## src/rtl/ii_read_arbiter_pkg.sv

```systemverilog
// Shared face-detector constants and the integral-image read arbiter's swap FSM encoding.
package ii_read_arbiter_pkg;
  localparam int ADDR_W    = 15;
  localparam int DATA_W    = 20;
  localparam int TAG_W     = 2;
  localparam int II_WIDTH  = 160;
  localparam int II_HEIGHT = 120;

  typedef enum logic [1:0] {
    RUN     = 2'd0,
    PENDING = 2'd1,
    DRAIN   = 2'd2
  } swap_state_t;
endpackage

```

## src/rtl/ii_rd_pipe.sv

```systemverilog
// Owner/tag delay line matching BRAM latency, plus the registered display/detector return ports.
module ii_rd_pipe #(
  parameter int RD_LAT = 1,
  parameter int DATA_W = 20,
  parameter int TAG_W  = 2
) (
  input  logic              clk_vga,
  input  logic              rst,
  input  logic              issue,
  input  logic              issue_det,
  input  logic [TAG_W-1:0]  issue_tag,
  input  logic [DATA_W-1:0] bram_rddata,
  output logic [DATA_W-1:0] disp_rdata,
  output logic              det_rvalid,
  output logic [DATA_W-1:0] det_rdata,
  output logic [TAG_W-1:0]  det_rtag
);
  logic [RD_LAT-1:0]            vld_pipe;
  logic [RD_LAT-1:0]            det_pipe;
  logic [RD_LAT-1:0][TAG_W-1:0] tag_pipe;
  logic                         out_det, out_disp;

  always_ff @(posedge clk_vga) begin
    if (rst) begin
      vld_pipe <= '0;
      det_pipe <= '0;
      tag_pipe <= '0;
    end else begin
      vld_pipe[0] <= issue;
      det_pipe[0] <= issue_det;
      tag_pipe[0] <= issue_tag;
      for (int i = 1; i < RD_LAT; i++) begin
        vld_pipe[i] <= vld_pipe[i-1];
        det_pipe[i] <= det_pipe[i-1];
        tag_pipe[i] <= tag_pipe[i-1];
      end
    end
  end

  // Last stage lines up with bram_rddata for the address issued RD_LAT cycles ago.
  assign out_det  = vld_pipe[RD_LAT-1] &  det_pipe[RD_LAT-1];
  assign out_disp = vld_pipe[RD_LAT-1] & ~det_pipe[RD_LAT-1];

  always_ff @(posedge clk_vga) begin
    if (rst) begin
      disp_rdata <= '0;
      det_rvalid <= 1'b0;
      det_rdata  <= '0;
      det_rtag   <= '0;
    end else begin
      det_rvalid <= out_det;
      if (out_det) begin
        det_rdata <= bram_rddata;
        det_rtag  <= tag_pipe[RD_LAT-1];
      end
      if (out_disp) disp_rdata <= bram_rddata;
    end
  end
endmodule

```

## src/rtl/ii_read_arbiter.sv

```systemverilog
// Display-priority BRAM read arbiter with double-buffered integral-image bank swap at vsync.
module ii_read_arbiter
  import ii_read_arbiter_pkg::*;
#(
  parameter int ADDR_W = ii_read_arbiter_pkg::ADDR_W,
  parameter int DATA_W = ii_read_arbiter_pkg::DATA_W,
  parameter int TAG_W  = ii_read_arbiter_pkg::TAG_W,
  parameter int RD_LAT = 1
) (
  input  logic              clk_vga,
  input  logic              rst,
  input  logic              vsync,
  input  logic              disp_active,
  input  logic [ADDR_W-1:0] disp_addr,
  output logic [DATA_W-1:0] disp_rdata,
  input  logic              det_req,
  input  logic [ADDR_W-1:0] det_addr,
  input  logic [TAG_W-1:0]  det_tag,
  output logic              det_gnt,
  output logic              det_rvalid,
  output logic [DATA_W-1:0] det_rdata,
  output logic [TAG_W-1:0]  det_rtag,
  input  logic              frame_ready,
  output logic              bank_sel,
  output logic              wr_bank,
  output logic              det_frame_start,
  output logic [ADDR_W:0]   bram_addr,
  input  logic [DATA_W-1:0] bram_rddata
);
  localparam int CNT_W = $clog2(RD_LAT + 2);

  swap_state_t      state;
  logic             vsync_q, vsync_fall, swap_block;
  logic [CNT_W-1:0] inflight;

  assign swap_block = (state == DRAIN);
  assign det_gnt    = det_req & ~disp_active & ~rst & ~swap_block;
  assign wr_bank    = ~bank_sel;
  assign bram_addr  = {bank_sel, disp_active ? disp_addr : det_addr};
  assign vsync_fall = vsync_q & ~vsync;

  // Only detector reads are counted; display reads never straddle a swap since vsync is low.
  always_ff @(posedge clk_vga) begin
    if (rst) inflight <= '0;
    else begin
      case ({det_gnt, det_rvalid})
        2'b10:   inflight <= inflight + CNT_W'(1);
        2'b01:   inflight <= inflight - CNT_W'(1);
        default: inflight <= inflight;
      endcase
    end
  end

  always_ff @(posedge clk_vga) begin
    if (rst) begin
      state           <= RUN;
      bank_sel        <= 1'b0;
      det_frame_start <= 1'b0;
      vsync_q         <= 1'b1;
    end else begin
      vsync_q         <= vsync;
      det_frame_start <= 1'b0;
      case (state)
        RUN:     if (frame_ready) state <= vsync_fall ? DRAIN : PENDING;
        PENDING: if (vsync_fall) state <= DRAIN;
        DRAIN: begin
          if (inflight == '0) begin
            bank_sel        <= ~bank_sel;
            det_frame_start <= 1'b1;
            state           <= RUN;
          end
        end
        default: state <= RUN;
      endcase
    end
  end

  ii_rd_pipe #(
    .RD_LAT (RD_LAT),
    .DATA_W (DATA_W),
    .TAG_W  (TAG_W)
  ) u_rd_pipe (
    .clk_vga     (clk_vga),
    .rst         (rst),
    .issue       (disp_active | det_gnt),
    .issue_det   (~disp_active),
    .issue_tag   (det_tag),
    .bram_rddata (bram_rddata),
    .disp_rdata  (disp_rdata),
    .det_rvalid  (det_rvalid),
    .det_rdata   (det_rdata),
    .det_rtag    (det_rtag)
  );
endmodule

```

## config.mk

```make
export PLATFORM = asap7
export DESIGN_NAME = ii_read_arbiter
export DESIGN_NICKNAME = d
export VERILOG_FILES = /design/src/rtl/ii_read_arbiter_pkg.sv /design/src/rtl/ii_rd_pipe.sv /design/src/rtl/ii_read_arbiter.sv
export SDC_FILE = /design/constraint.sdc
export NUM_CORES = 1
export LEC_CHECK = 0
export BUFFER_PORTS_ARGS = -buffer_cell BUFx3_ASAP7_75t_R
export CORE_MARGIN = 2
export CORE_UTILIZATION = 54
export CORNER = WC
export CTS_CLUSTER_DIAMETER = 20
export CTS_CLUSTER_SIZE = 40
export DETAILED_ROUTE_END_ITERATION = 8
export PLACE_DENSITY_LB_ADDON = 0.15
export SLEW_MARGIN = 20
export SYNTH_ARGS = -nofsm -noshare
export SYNTH_HDL_FRONTEND = slang
export SYNTH_HIERARCHICAL = 1
export SYNTH_MINIMUM_KEEP_SIZE = 0
export SYNTH_SLANG_ARGS = --single-unit
```

## constraint.sdc

```tcl
# times in ps, capacitances in fF
create_clock -name clk_vga -period 921 [get_ports clk_vga]
set_input_delay 184.2 -clock clk_vga [delete_from_list [all_inputs] [get_ports clk_vga]]
set_output_delay 184.2 -clock clk_vga [all_outputs]
set_load 0.5 [all_outputs]
```

## asap7_excerpts/config.mk

```make
# From asap7/config.mk (excerpt)
# A value set with ?= is a default, which the design's own settings replace.
export DONT_USE_CELLS          = *x1p*_ASAP7* *xp*_ASAP7*
export DONT_USE_CELLS          += SDF* ICG*
export PLACE_DENSITY ?= 0.60
export MIN_ROUTING_LAYER       ?= M2
export MIN_CLK_ROUTING_LAYER   ?= M4
export MAX_ROUTING_LAYER       ?= M7
```

## asap7_excerpts/tech.lef

```lef
# From asap7/lef/asap7_tech_1x_201209.lef (excerpt)
LAYER M2
  TYPE ROUTING ;
  DIRECTION HORIZONTAL ;
  WIDTH 0.018 ;
  PITCH 0.045 0.036 ;
END M2
LAYER M3
  TYPE ROUTING ;
  DIRECTION VERTICAL ;
  PITCH 0.036 ;
  WIDTH 0.018 ;
END M3
LAYER M4
  TYPE ROUTING ;
  DIRECTION HORIZONTAL ;
  PITCH 0.048 ;
  WIDTH 0.024 ;
END M4
LAYER M5
  TYPE ROUTING ;
  DIRECTION VERTICAL ;
  PITCH 0.048 ;
  WIDTH 0.024 ;
END M5
LAYER M6
  TYPE ROUTING ;
  DIRECTION HORIZONTAL ;
  PITCH 0.064 ;
  WIDTH 0.032 ;
END M6
LAYER M7
  TYPE ROUTING ;
  DIRECTION VERTICAL ;
  PITCH 0.064 ;
  WIDTH 0.032 ;
  TYPE ROUTING ;
  DIRECTION VERTICAL ;
END M7
# From asap7/lef/asap7sc7p5t_28_R_1x_220121a.lef (excerpt)
SITE asap7sc7p5t
  CLASS CORE ;
  SIZE 0.054 BY 0.270 ;
END asap7sc7p5t
```

## asap7_excerpts/setRC.tcl

```tcl
# From asap7/setRC.tcl (excerpt)
# kohm/um and fF/um, for estimates until the routed wires are extracted.
set_layer_rc -layer M2 -resistance 4.62311E-02 -capacitance 1.84542E-01
set_layer_rc -layer M3 -resistance 3.63251E-02 -capacitance 1.53955E-01
set_layer_rc -layer M4 -resistance 2.03083E-02 -capacitance 1.89434E-01
set_layer_rc -layer M5 -resistance 1.93005E-02 -capacitance 1.71593E-01
set_layer_rc -layer M6 -resistance 1.18619E-02 -capacitance 1.76146E-01
set_layer_rc -layer M7 -resistance 1.25311E-02 -capacitance 1.47030E-01
set_wire_rc -signal -resistance 3.23151E-02 -capacitance 1.73323E-01
set_wire_rc -clock -resistance 5.13971E-02 -capacitance 1.44549E-01
```

## asap7_excerpts/cells.lib

```liberty
/* An excerpt, not the whole library; the values are those that the flow read. Cells: for some kinds
   of gate, the type with the most instances after synthesis (run 1). It also covers part of the
   worst setup path after layout (run 1). Delay tables are given for some arcs of that path. All
   files have the units and conditions of the first. Other cells, attributes and tables are omitted.
   */
/* asap7/lib/NLDM/asap7sc7p5t_INVBUF_RVT_SS_nldm_220122.lib.gz */
library (asap7sc7p5t_INVBUF_RVT_SS_nldm_211120) {
  delay_model : table_lookup;
  capacitive_load_unit (1,ff);
  leakage_power_unit : "1pW";
  time_unit : "1ps";
  voltage_unit : "1V";
  nom_temperature : 100;
  nom_voltage : 0.63;
  operating_conditions (PVT_0P63V_100C) {
    process : 1;
    temperature : 100;
    voltage : 0.63;
  }
  lu_table_template (delay_template_7x7_x1) {
    variable_1 : input_net_transition;
    variable_2 : total_output_net_capacitance;
  }
  cell (BUFx2_ASAP7_75t_R) {
    area : 0.0729;
    leakage_power () {
      value : 1885.9;
    }
    pin (Y) {
      direction : output;
      function : "A";
    }
    pin (A) {
      direction : input;
      capacitance : 0.5065;
      rise_capacitance : 0.5065;
      fall_capacitance : 0.506375;
    }
  }
  cell (BUFx3_ASAP7_75t_R) {
    area : 0.08748;
    pin (Y) {
      direction : output;
      function : "A";
      timing () {
        related_pin : "A";
        timing_sense : positive_unate;
        timing_type : combinational;
        cell_rise (delay_template_7x7_x1) {
          index_1 ("5, 10, 20, 40, 80, 160, 320");
          index_2 ("1.44, 2.88, 5.76, 11.52, 23.04, 46.08, 92.16");
          values ( \
            "21.6123, 25.3873, 32.0785, 44.7256, 69.5331, 118.873, 217.384", \
            "23.3848, 27.1437, 33.8478, 46.5008, 71.3093, 120.657, 219.173", \
            "27.1431, 30.8771, 37.5719, 50.2205, 75.0318, 124.384, 222.905", \
            "33.8486, 37.6256, 44.2903, 56.9299, 81.7746, 131.14, 229.669", \
            "43.5504, 47.4832, 54.324, 67.0602, 91.8163, 141.166, 239.709", \
            "57.0291, 61.3566, 68.4197, 81.1013, 105.991, 155.123, 253.688", \
            "75.1665, 80.082, 87.7301, 100.672, 125.284, 174.562, 273.628" \
          );
        }
      }
    }
    pin (A) {
      direction : input;
      capacitance : 0.587707;
      rise_capacitance : 0.587656;
      fall_capacitance : 0.587707;
    }
  }
  cell (INVx1_ASAP7_75t_R) {
    area : 0.04374;
    leakage_power () {
      value : 707.158;
    }
    pin (Y) {
      direction : output;
      function : "!A";
      timing () {
        related_pin : "A";
        timing_sense : negative_unate;
        timing_type : combinational;
        cell_rise (delay_template_7x7_x1) {
          index_1 ("5, 10, 20, 40, 80, 160, 320");
          index_2 ("0.72, 1.44, 2.88, 5.76, 11.52, 23.04, 46.08");
          values ( \
            "9.93603, 14.6233, 23.8787, 42.3144, 79.1168, 152.711, 299.817", \
            "11.7055, 16.4251, 25.6911, 44.1006, 80.8881, 154.471, 301.598", \
            "15.21, 20.0288, 29.3156, 47.7034, 84.4857, 158.116, 305.027", \
            "20.1677, 26.8262, 36.9058, 55.3468, 92.0173, 165.379, 312.396", \
            "26.7299, 36.0015, 49.924, 70.5385, 107.323, 180.453, 327.172", \
            "35.0102, 47.861, 67.3146, 96.2208, 137.845, 211.234, 357.597", \
            "45.5214, 63.2034, 89.6068, 130.32, 188.379, 272.288, 419.513" \
          );
        }
      }
    }
    pin (A) {
      direction : input;
      capacitance : 0.578766;
      rise_capacitance : 0.578766;
      fall_capacitance : 0.578112;
    }
  }
}
/* asap7/lib/NLDM/asap7sc7p5t_OA_RVT_SS_nldm_211120.lib.gz */
library (asap7sc7p5t_OA_RVT_SS_nldm_211120) {
  cell (OA211x2_ASAP7_75t_R) {
    area : 0.11664;
    leakage_power () {
      value : 2244.72;
    }
    pin (Y) {
      direction : output;
      function : "(A1 * B * C) + (A2 * B * C)";
    }
    pin (A1) {
      direction : input;
      capacitance : 0.452518;
      rise_capacitance : 0.450054;
      fall_capacitance : 0.452518;
    }
    pin (A2) {
      direction : input;
      capacitance : 0.481403;
      rise_capacitance : 0.481403;
      fall_capacitance : 0.480953;
    }
    pin (B) {
      direction : input;
      capacitance : 0.364942;
      rise_capacitance : 0.364942;
      fall_capacitance : 0.359935;
    }
    pin (C) {
      direction : input;
      capacitance : 0.375156;
      rise_capacitance : 0.375156;
      fall_capacitance : 0.368269;
    }
  }
}
/* asap7/lib/NLDM/asap7sc7p5t_SEQ_RVT_SS_nldm_220123.lib */
library (asap7sc7p5t_SEQ_RVT_SS_nldm_220123) {
  cell (DFFHQNx1_ASAP7_75t_R) {
    area : 0.2916;
    leakage_power () {
      value : 3148.24;
    }
    pin (QN) {
      direction : output;
      function : "IQN";
    }
    pin (CLK) {
      direction : input;
      capacitance : 0.446638;
      rise_capacitance : 0.446567;
      fall_capacitance : 0.446638;
    }
    pin (D) {
      direction : input;
      capacitance : 0.524726;
      rise_capacitance : 0.524726;
      fall_capacitance : 0.518657;
    }
    ff (IQN,IQNN) {
      clocked_on : "CLK";
      next_state : "!D";
    }
  }
}
/* asap7/lib/NLDM/asap7sc7p5t_SIMPLE_RVT_SS_nldm_211120.lib.gz */
library (asap7sc7p5t_SIMPLE_RVT_SS_nldm_211120) {
  lu_table_template (delay_template_7x7_x1) {
    variable_1 : input_net_transition;
    variable_2 : total_output_net_capacitance;
  }
  cell (AND2x2_ASAP7_75t_R) {
    area : 0.08748;
    pin (Y) {
      direction : output;
      function : "(A * B)";
      timing () {
        related_pin : "A";
        timing_sense : positive_unate;
        timing_type : combinational;
        cell_rise (delay_template_7x7_x1) {
          index_1 ("5, 10, 20, 40, 80, 160, 320");
          index_2 ("1.44, 2.88, 5.76, 11.52, 23.04, 46.08, 92.16");
          values ( \
            "28.3316, 34.0124, 44.018, 62.8871, 99.9702, 173.82, 321.398", \
            "29.7593, 35.4373, 45.4499, 64.3206, 101.411, 175.287, 322.839", \
            "32.3821, 38.0424, 48.0519, 66.9258, 104.02, 177.899, 325.455", \
            "37.2507, 42.8406, 52.8431, 71.8235, 108.918, 182.801, 330.359", \
            "44.7784, 50.621, 60.8046, 79.8156, 116.901, 190.783, 338.347", \
            "55.4536, 61.563, 71.9783, 91.0546, 128.687, 202.33, 349.725", \
            "69.5772, 76.2501, 87.1494, 106.332, 143.554, 217.55, 365.145" \
          );
        }
      }
    }
    pin (A) {
      direction : input;
      capacitance : 0.447496;
      rise_capacitance : 0.447496;
      fall_capacitance : 0.437154;
    }
    pin (B) {
      direction : input;
      capacitance : 0.490388;
      rise_capacitance : 0.489888;
      fall_capacitance : 0.490388;
    }
  }
}
```

Word-level counts from Yosys, hierarchy flattened. Index checks and enable logic that the tools add are counted.

Register bits: 54.

$add $sub $neg: 2. Equal/unequal tests: 7. Muxes and demuxes: 8. Bitwise operators: 13. Reductions and logical operators: 6.

Operators with widths (count): 2-to-1 mux 15 bit (1); 2-to-1 mux 2 bit (4); bitwise AND 1 bit (6); inverter 1 bit (6); case mux 2 bit (3 select lines) (1); == test 2 x 1 -> 1 bit, second input constant (2); == test 2 bit, second input constant (2); logical NOT 2 bit (2); != test 2 bit, second input constant (2); case mux 2 bit (2 select lines) (1); AND reduction 3 bit (1); adder 2 x 1 -> 2 bit, second input constant (1); != test 2 x 1 -> 1 bit, second input constant (1); AND reduction 2 bit (1); nonzero test 2 bit (1); OR reduction 2 bit (1); subtractor 2 x 1 -> 2 bit, second input constant (1); 2-to-1 mux 1 bit (1); bitwise OR 1 bit (1).

Longest topological paths before layout. Gate-level depths: netlist (run 1).

Depth in word-level cells: 6. Mapped depth: 6. Depth with buffers taken out: 5.

Modules after synthesis. The synthesis (run 1) kept the hierarchy.

Modules (own cells, without submodules): ii_rd_pipe (instances 1, cells an instance 242, area an instance 30.079 um^2, seq. area each 13.705 um^2); ii_read_arbiter (instances 1, cells an instance 83, area an instance 8.748 um^2, seq. area each 2.041 um^2).

Worst setup path before layout (run 1). No wires, ideal clock.

Path kind: input port to output port. Start: input port disp_active. End: output port det_gnt. Arrival: 367.6 ps. Data required time: 736.8 ps. Slack: 369.2 ps. Stages on the path: 4. Path buffers: 2. Path through: BUFx2 > INVx1 > BUFx2 > AND2x2.

Cells in the longest elaborated chain, start to end: 4.

Ends and longest elaborated chain: from (decl) (RTL line ii_read_arbiter.sv:13) `input logic disp_active,`; inverter 1 bit (RTL line ii_read_arbiter.sv:37) `assign det_gnt = det_req & ~disp_active & ~rst & ~swap_block;`; bitwise AND 1 bit (3 in a row) (RTL line ii_read_arbiter.sv:37); to (decl) (RTL line ii_read_arbiter.sv:19) `output logic det_gnt,`.

Every way passes these cells.

Final worst setup path (run 1). Ends and elaborated chain as after synthesis.

Use of the excerpt's cells after synthesis (run 1).
Instances and area: INVx1 (count 56, area of all instances 2.449 um^2); DFFHQNx1 (count 54, area of all instances 15.746 um^2); OA211x2 (count 43, area of all instances 5.016 um^2); BUFx2 (count 32, area of all instances 2.333 um^2); AND2x2 (count 23, area of all instances 2.012 um^2); BUFx3 (count 23, area of all instances 2.012 um^2); other types (18) (count 94, area of all instances 9.258 um^2); total (count 325, area of all instances 38.827 um^2).

Slew, load and delay along the final worst setup path (run 1). With extracted wires. A load is pins plus wire; the timer also models wire resistance, so a delay can differ from the table's value at that load.

Path kind: input port to output port. Arrival at the input port: 184.2 ps.

Arcs: BUFx3 (timing arc A->Y, edges fall->fall, wire delay to the input 0.1 ps, slew at the input 0.2 ps, fanout 20, output load 11.51 fF, cell delay 41.4 ps); INVx1 (timing arc A->Y, edges fall->rise, wire delay to the input 1.9 ps, slew at the input 47.9 ps, fanout 19, output load 11.96 fF, cell delay 96.7 ps); AND2x2 (timing arc A->Y, edges rise->rise, wire delay to the input 1.0 ps, slew at the input 183.4 ps, fanout 1, output load 0.67 fF, cell delay 54.2 ps); BUFx3 (timing arc A->Y, edges rise->rise, wire delay to the input 0.1 ps, slew at the input 18.1 ps, fanout 1, output load 0.99 fF, cell delay 25.2 ps).

Arrival: 405.0 ps. Data required time: 736.8 ps. Slack: 331.8 ps.

==> impl_metrics.ini, run 1 <==
[critical_path]
critical_path.cell_chain = BUFx3, INVx1, AND2x2, BUFx3
worst_r2r_path_depth = 4
worst-path-stages = 4
worst_ep_required_time_ps = 737
critical_path.startpoint_type = input pin
critical_path.max_stage_delay_ps = 97
critPathSlowestCell = INVx1
setup.worst_path.end = det_gnt
ff2ff_setup_slack_ps = 565
worst-setup-path-type = in -> out
worstPathMaxFanout = 20
cp_top_family = buffers and inverters
worst_ep_arrival_time_ps = 405
r2r_end = u_rd_pipe/det_rdata[1]
worst_setup_path_startpoint = disp_active
reg2reg_from = u_rd_pipe/vld_pipe
path_buf_inv = 3
crit_path_end_kind = primary output
critical_path.most_common_cell = BUFx3

[grt]
gr-total-overflow = 0
grt_pass1_vias = 2680
pin_count_of_the_biggest_net_entering_global_routing = 47
grt_usage_pct = 6.727
grt_first_pass_wirelength_um = 1342

[cts]
clkTransAtPathRegs_ps = 78
cts_hold_buf = 0
worst_skew_pair.late_latency_ps = 91
cts_made_buffers = 5
cts-root-buf = BUFx2
post_cts_resized = 0
cts_tree = built
numClockSinks = 54
number_of_post_cts_setup_repair_buffers = 0
cts.path.max_buffers = 2
cts.htree.levels = 2

[floorplan]
area_enclosed_by_the_die_boundary_um2 = 155.7
core.rowCount = 30
fp.dieH_um = 12.48
num_io_pins = 121
die-width_um = 12.48
core_area_um2 = 68.23
effective_utilization_at_floorplan_pct = 56.90

[layout]
area_growth_pct = 21.37
finish.net_count = 451
post_route_cells_drive_above_1_share_pct = 52.54
antenna_cells = 0
mostFrequentLayoutCell = BUFx3
most-common-layout-cells = 120 x BUFx3, 55 x INVx1, 54 x DFFHQNx1

[logic_synthesis]
synth_seq_cells = 54
ys_types = 24
synth.net_count = 383
syn-instance-count = 325
netlist.area_leader.share_pct = 40.56
synthDominantAreaCellType = DFFHQNx1
yosys-top-cells-area = DFFHQNx1 41%, OA211x2 13%, INVx1 6.3%
synth-seq-area-share_pct = 40.56
syn_area_per_cell_um2 = 0.1195
syn_area_um2 = 38.83
synth_warnings = 33

[drt]
postRouteAntennaNets = 0
detail_route.iter0.violations = 88
via_count = 2767
detail_route.vias_per_cell = 6.095
first_pass_iters = 4
detail_route.drc_violations = 0
avgRoutedWirePerCell_um = 1.921
wl_um = 872
wl_m4_um = 141
detailroute.wirelength.m3_um = 369
m2Wirelength_um = 289

[run_status]
result_of_the_run = complete, no violations

[power]
power.density_cell_area_nw_per_um2 = 2496
irDropWorstVdd_mv = 0.8374
netSwitchingFraction_pct = 24.72
p_switching_mw = 0.02907
clock_power_share_pct = 27.9
pwr-share-seq_pct = 51.4
power.combinational.fraction_pct = 20.7
internal-power_mw = 0.08789
power_leakage_nw = 667.3

[placement]
gp_congestion = 0.5642
placement.io_buffers = 120
dp_hpwl_um = 687.8

[sta]
slew_viol_final = 0
finalClockSkew_ps = 12.08
setup-violations-final = 0
rsz0062_at_grt = false
final-hold-violation-count = 0
worst_hold_slack_ps = 90.55
max-slew-margin-rel_pct = 30.48
time_the_final_worst_path_needs_with_i_o_delays_and_setup_ps = 589.2
final_setup_tns_ps = 0
final_min_period_over_clock_period_pct = 63.97
achievable-frequency_mhz = 1697
worst_pin_slew_ps = 222.5

[worst_hold_path]
hold_class = reg -> reg
worstHoldPathCells = 1

[flow_run]
cap_viol_max_count = 0
[power groups by stage]
| stage | clock, mW | sequential (mW) | combinational, mW |
|---|---|---|---|
| 2_1_floorplan | 0 | 0.0622 | 0.0165 |
| 6_report | 0.0328 | 0.0604 | 0.0244 |
| 5_1_grt | 0.0348 | 0.0607 | 0.0258 |
| 3_3_place_gp | 0 | 0.0629 | 0.0239 |
| 3_5_place_dp | 0 | 0.0629 | 0.0241 |
| 4_1_cts | 0.0332 | 0.0608 | 0.0242 |
[synthesized netlist by cell type]
cell type,number
BUFx2,32
INVx1,56
OR5x1,1
INVx3,1
AND5x1,2
OA21x2,4
OR3x1,22
BUFx4f,1
NAND2x1,23
AO21x1,16
DFFHQNx1,54
AND3x1,4
OR2x2,2
BUFx6f,3
XNOR2x2,1
OA211x2,43
AND2x2,23
AOI21x1,2
XOR2x2,1
NOR2x1,4
AND4x1,4
BUFx12f,2
OR2x6,1
BUFx3,23
[worst min path at each step]
| stage | from | end | slack, ps |
|---|---|---|---|
| 2_1_floorplan | vsync_q | state[0] | 97 |
| 3_3_place_gp | vsync_q | state[0] | 98 |
| 3_5_place_dp | vsync_q | state[0] | 101 |
| 4_1_cts | vsync_q | state[0] | 88 |
| 5_1_grt | vsync_q | state[0] | 94 |
| 6_report | vsync_q | state[0] | 91 |
[per-stage QoR]
| stage | cells | worst slack (ps) | utilization (%) | total power [mW] | instance area [um2] |
|---|---|---|---|---|---|
| 3_3_place_gp | 444 | 333.0 | 66.92 | 0.08677 | 45.66 |
| 5_1_grt | 454 | 315.7 | 69.06 | 0.1214 | 47.12 |
| 2_1_floorplan | 325 | 369.2 | - | 0.07869 | 38.83 |
| 3_5_place_dp | 444 | 329.4 | 66.92 | 0.08699 | 45.66 |
| 4_1_cts | 452 | 327.9 | 68.72 | 0.1183 | 46.89 |
| 6_report | 454 | 331.8 | 69.06 | 0.1176 | 47.12 |
[kinds of logic after synthesis]
logic type / after synthesis / share of synthesized area, %
xor+xnor: 2 / 0.8261
buf+inv: 118 / 20.47
simple gates: 86 / 19.98
compound gates: 65 / 18.17
flops: 54 / 40.56
[area by class of cell]
type	count	area [um2]
clock inverter	2	0.4228
tap	60	1.750
timing repair buffer	122	10.73
fill	405	21.11
inverter	57	2.537
multi-input combinational	153	15.13
sequential	54	15.75
clock buffer	6	0.8019
[flip-flops by register name (all words and copies together) (netlist names)]
register,count
u_rd_pipe/det_rdata,20
u_rd_pipe/disp_rdata,20
inflight,2
state,2
u_rd_pipe/det_rtag,2
u_rd_pipe/tag_pipe,2
bank_sel,1
det_frame_start,1
u_rd_pipe/det_pipe,1
u_rd_pipe/det_rvalid,1
u_rd_pipe/vld_pipe,1
vsync_q,1
[per-layer routing]
metal	vias to the layer above	GRT usage [%]	share of wire, %
M1	1143	-	-
M2	1360	12.78	33
M3	200	11.92	42
M4	64	5.362	16
M5	0	3.334	8.3
M6	0	0	0
M7	-	0	0
No activity file was read; power rests on OpenSTA's default activity.
==> run 2, diff against run 1 <==
- CORE_UTILIZATION: 54 -> 50
- clock period: 921 -> 560 ps (I/O delays scaled with it)
==> run 2 against run 1 <==
Final cell count up 0.66%. Sequential cell count unchanged. Wire length increased by 0.34%. Worst hold slack got worse by 52 ps. Clock skew down 1.9 ps. Critical endpoint unchanged.
==> impl_metrics.ini, run 2 (synthesis gave the netlist of run 1 again) <==
[run_status]
result_of_the_run = complete, no violations

[critical_path]
r2r_end = u_rd_pipe/disp_rdata[16]
crit_path_end_kind = primary output
worst-path-stages = 4
critical_path.max_stage_delay_ps = 101
worstPathMaxFanout = 7
critical_path.cell_chain = INVx1, OA211x2, AND2x2, BUFx3
path_buf_inv = 2
critPathSlowestCell = DFFHQNx1
worst_setup_path_startpoint = state[0]
worst_r2r_path_depth = 3
ff2ff_setup_slack_ps = 209
critical_path.startpoint_type = flip-flop
reg2reg_from = u_rd_pipe/det_pipe
worst_ep_required_time_ps = 448
cp_top_family = flip-flops
worst-setup-path-type = reg -> out
setup.worst_path.end = det_gnt
worst_ep_arrival_time_ps = 343

[cts]
cts_made_buffers = 5
cts_tree = built
post_cts_resized = 0
worst_skew_pair.late_latency_ps = 86
number_of_post_cts_setup_repair_buffers = 0
cts_hold_buf = 0
numClockSinks = 54
cts.htree.levels = 2
cts.path.max_buffers = 2
clkTransAtPathRegs_ps = 72
cts-root-buf = BUFx2

[floorplan]
fp.dieH_um = 12.81
core.rowCount = 32
num_io_pins = 121
effective_utilization_at_floorplan_pct = 51.37
die-width_um = 12.81
core_area_um2 = 75.58
area_enclosed_by_the_die_boundary_um2 = 164.1

[drt]
detail_route.drc_violations = 0
detailroute.wirelength.m3_um = 343
first_pass_iters = 3
detail_route.vias_per_cell = 6.046
via_count = 2763
wl_um = 875
postRouteAntennaNets = 0
detail_route.iter0.violations = 77
m2Wirelength_um = 319
avgRoutedWirePerCell_um = 1.915
wl_m4_um = 156

[sta]
achievable-frequency_mhz = 2198
final-hold-violation-count = 0
final_setup_tns_ps = 0
final_min_period_over_clock_period_pct = 81.26
max-slew-margin-rel_pct = 28.37
worst_pin_slew_ps = 229.2
setup-violations-final = 0
rsz0062_at_grt = false
time_the_final_worst_path_needs_with_i_o_delays_and_setup_ps = 455.0
worst_hold_slack_ps = 38.90
slew_viol_final = 0
finalClockSkew_ps = 10.21

[worst_hold_path]
worstHoldPathCells = 2
hold_class = in -> reg

[layout]
area_growth_pct = 20.54
largest_registers_ranked_by_flip_flop_count = u_rd_pipe/det_rdata: 20 flops, u_rd_pipe/disp_rdata: 20 flops
final_core_util_pct = 61.92
mostFrequentLayoutCell = BUFx3
most-common-layout-cells = 120 x BUFx3, 55 x INVx1, 54 x DFFHQNx1
finish.net_count = 450
filler_cell_count = 447
post_route_cells_drive_above_1_share_pct = 52.42
antenna_cells = 0

[grt]
pin_count_of_the_biggest_net_entering_global_routing = 47
grt_usage_pct = 6.404
gr-total-overflow = 0
grt_pass1_vias = 2674
grt_first_pass_wirelength_um = 1365

[placement]
gp_congestion = 0.5712
placement.io_buffers = 120
dp_hpwl_um = 675.1

[power]
power_after_layout_mw = 0.1899
irDropWorstVdd_mv = 1.518
power_leakage_nw = 663.1
power.density_cell_area_nw_per_um2 = 4057

[flow_run]
cap_viol_max_count = 0
==> run 2: where the power goes <==
part,total [mW],switching (mW),internal [mW]
logic,0.0393,0.0142,0.0245
clock network,0.0512,0.0279,0.0233
registers,0.0993,0.00309,0.0961
total,0.190,0.0453,0.144
==> run 2: layout make-up <==
cell class / count / area [um2] / area share (%)
flip-flops and latches: 54 / 15.75 / 33.64
inverters: 57 / 2.537 / 5.421
clock inverters: 1 / 0.07290 / 0.1558
well taps: 64 / 1.866 / 3.988
repair buffers: 121 / 10.57 / 22.59
clock buffers: 7 / 0.8748 / 1.869
multi-input cells: 153 / 15.13 / 32.34
==> run 2: worst min path at each step <==
| stage | startpoint | endpoint | slack, ps |
|---|---|---|---|
| floorplan | vsync_q | state[0] | 97 |
| global placement | vsync_q | state[0] | 99 |
| detailed placement | vsync_q | state[0] | 100 |
| CTS | det_tag[0] | u_rd_pipe/tag_pipe[0] | 36 |
| global route | det_tag[0] | u_rd_pipe/tag_pipe[0] | 29 |
| finish | det_tag[0] | u_rd_pipe/tag_pipe[0] | 39 |
==> run 2: through the flow <==
step / instances / instance area (um2) / worst slack [ps]
3_3_place_gp: 449 / 45.85 / 116.1
2_1_floorplan: 325 / 38.83 / 152.6
6_report: 457 / 46.80 / 105.0
5_1_grt: 457 / 46.80 / 89.77
4_1_cts: 457 / 46.80 / 102.6
3_5_place_dp: 449 / 45.85 / 112.0
==> run 2: layer usage <==
metal / share of wire (%) / vias up / track usage [%]
M3: 39 / 213 / 10.83
M7: 0 / - / 0
M4: 18 / 54 / 6.137
M5: 6.3 / 0 / 2.723
M2: 36 / 1355 / 12.21
M6: 0 / 0 / 0
M1: - / 1141 / -
==> run 3, diff against run 2 <==
- CORE_UTILIZATION: 50 -> 45
- clock period: 560 -> 400 ps (I/O delays scaled with it)
==> run 3 against run 2 <==
Critical path depth unchanged. Sequential power increased by 40%. Via count rose by 0.62%. Utilization decreased by 4.2 points. Final area up 1.5%.
==> impl_metrics.ini, run 3 (synthesis gave the netlist of run 1 again) <==
[placement]
dp_hpwl_um = 701.9
dp_slack_ps = 38.57
gp_congestion = 0.5509
number_of_placed_instances_with_taps_included = 456
placement.io_buffers = 120

[drt]
m2Wirelength_um = 330
via_count = 2780
detail_route.drc_violations = 0
avgRoutedWirePerCell_um = 1.902
wl_um = 894
detail_route.vias_per_cell = 5.915
first_pass_iters = 4
detail_route.iter0.violations = 54
postRouteAntennaNets = 0
detailroute.wirelength.m3_um = 338
wl_m4_um = 167

[sta]
final_min_period_over_clock_period_pct = 99.13
max-slew-margin-rel_pct = 46.77
final-hold-violation-count = 0
finalClockSkew_ps = 7.925
post-route-worst-setup-slack_ps = 3.481
slew_viol_final = 0
setup-violations-final = 0
worst_pin_slew_ps = 170.3
achievable-frequency_mhz = 2522
time_the_final_worst_path_needs_with_i_o_delays_and_setup_ps = 396.5
worst_hold_slack_ps = 8.895
rsz0062_at_grt = true

[critical_path]
worstPathMaxFanout = 2
critical_path.max_stage_delay_ps = 96
crit_path_end_kind = primary output
critPathSlowestCell = DFFHQNx1
worst-setup-path-type = reg -> out
path_buf_inv = 2
worst_ep_arrival_time_ps = 317
cp_top_family = flip-flops
critical_path.cell_chain = INVx1, OA211x2, AND2x2, BUFx3
worst-path-stages = 4
worst_ep_required_time_ps = 320
critical_path.startpoint_type = flip-flop
worst_r2r_path_depth = 5

[layout]
most-common-layout-cells = 120 x BUFx3, 55 x INVx1, 54 x DFFHQNx1
post_route_cells_drive_above_1_share_pct = 53.71
filler_cell_count = 472
antenna_cells = 0
largest_registers_ranked_by_flip_flop_count = u_rd_pipe/det_rdata: 20 flops, u_rd_pipe/disp_rdata: 20 flops
multi_input_area_um2 = 15.13
area.sequential_um2 = 15.75
area_growth_pct = 22.30
fin_cells = 470
mostFrequentLayoutCell = BUFx3
finish.net_count = 461

[run_status]
result_of_the_run = complete, no violations

[cts]
cts_made_buffers = 5
worst_skew_pair.late_latency_ps = 86
cts_tree = built
numClockSinks = 54
cts-root-buf = BUFx2
post_cts_resized = 0
cts.path.max_buffers = 2
clkTransAtPathRegs_ps = 73
cts.htree.levels = 2

[power]
power_leakage_nw = 670.9
power.density_cell_area_nw_per_um2 = 5360
irDropWorstVdd_mv = 1.855
power_after_layout_mw = 0.2545

[floorplan]
area_enclosed_by_the_die_boundary_um2 = 176.6
core.rowCount = 33
core_area_um2 = 82.27
num_io_pins = 121
fp.dieH_um = 13.29
die-width_um = 13.29
effective_utilization_at_floorplan_pct = 47.19

[grt]
grt_pass1_vias = 2608
pin_count_of_the_biggest_net_entering_global_routing = 46
grt_usage_pct = 5.941
grt_first_pass_wirelength_um = 1364
gr-total-overflow = 0

[flow_run]
cap_viol_max_count = 0

[worst_hold_path]
worstHoldPathCells = 2
hold_class = in -> reg
[run 3: changes by cell type in the layout (fill, tap and decap cells not counted)]
cell,previous run,this run
BUFx24,1,0
BUFx6f,0,1
INVx5,0,1
BUFx2,7,16
BUFx4f,0,2
INVx3,2,1
[run 3: layer usage]
| layer | vias up | global-route usage [%] |
|---|---|---|
| M2 | 1366 | 11.22 |
| M1 | 1163 | - |
| M7 | - | 0 |
| M5 | 4 | 2.700 |
| M6 | 2 | 0 |
| M4 | 54 | 6.316 |
| M3 | 191 | 9.602 |
[run 3: final timing paths]
path,start,to,slack (ps)
setup / recovery,state[0],det_gnt,3
hold / removal,rst,u_rd_pipe/det_rvalid,9
setup reg to reg,state[0],inflight[1],86
hold reg to reg,vsync_q,state[0],96
[run 3: metrics by stage]
stage	setup TNS (ps)	instance area, um2	util (%)
after floorplan	0	38.83	-
final	0	47.49	57.72
after global routing	-9.964	47.49	57.72
after global placement	0	46.35	56.34
after detailed placement	0	46.35	56.34
after CTS	0	47.20	57.36
[run 3: timing repair]
item	CTS	global route
setup endpoints to repair	1	1
pin swaps	1	1
hold endpoints to repair	0	2
setup buffers	2	2
hold buffers	0	2
[run 3: final cells by class]
class,instances,area share [%]
Clock buffer,7,1.259
Clock inverter,1,0.2149
Inverter,57,5.342
Multi-Input combinational cell,153,31.87
Sequential cell,54,33.16
Tap cell,66,4.053
Timing Repair Buffer,132,24.10
[run 3: worst reg2reg max path, stage by stage, from the launching register on]
cell and delay, ps:
DFFHQNx1 97, INVx1 24, OA211x2 45, BUFx2 41, AND5x1 64, OR5x1 32
[run 3: report_power, final]
group          leakage [nW]  switching, mW  internal [mW]
Clock                  10.3         0.0402         0.0187
Combinational           515         0.0208         0.0356
Sequential              146        0.00398          0.135
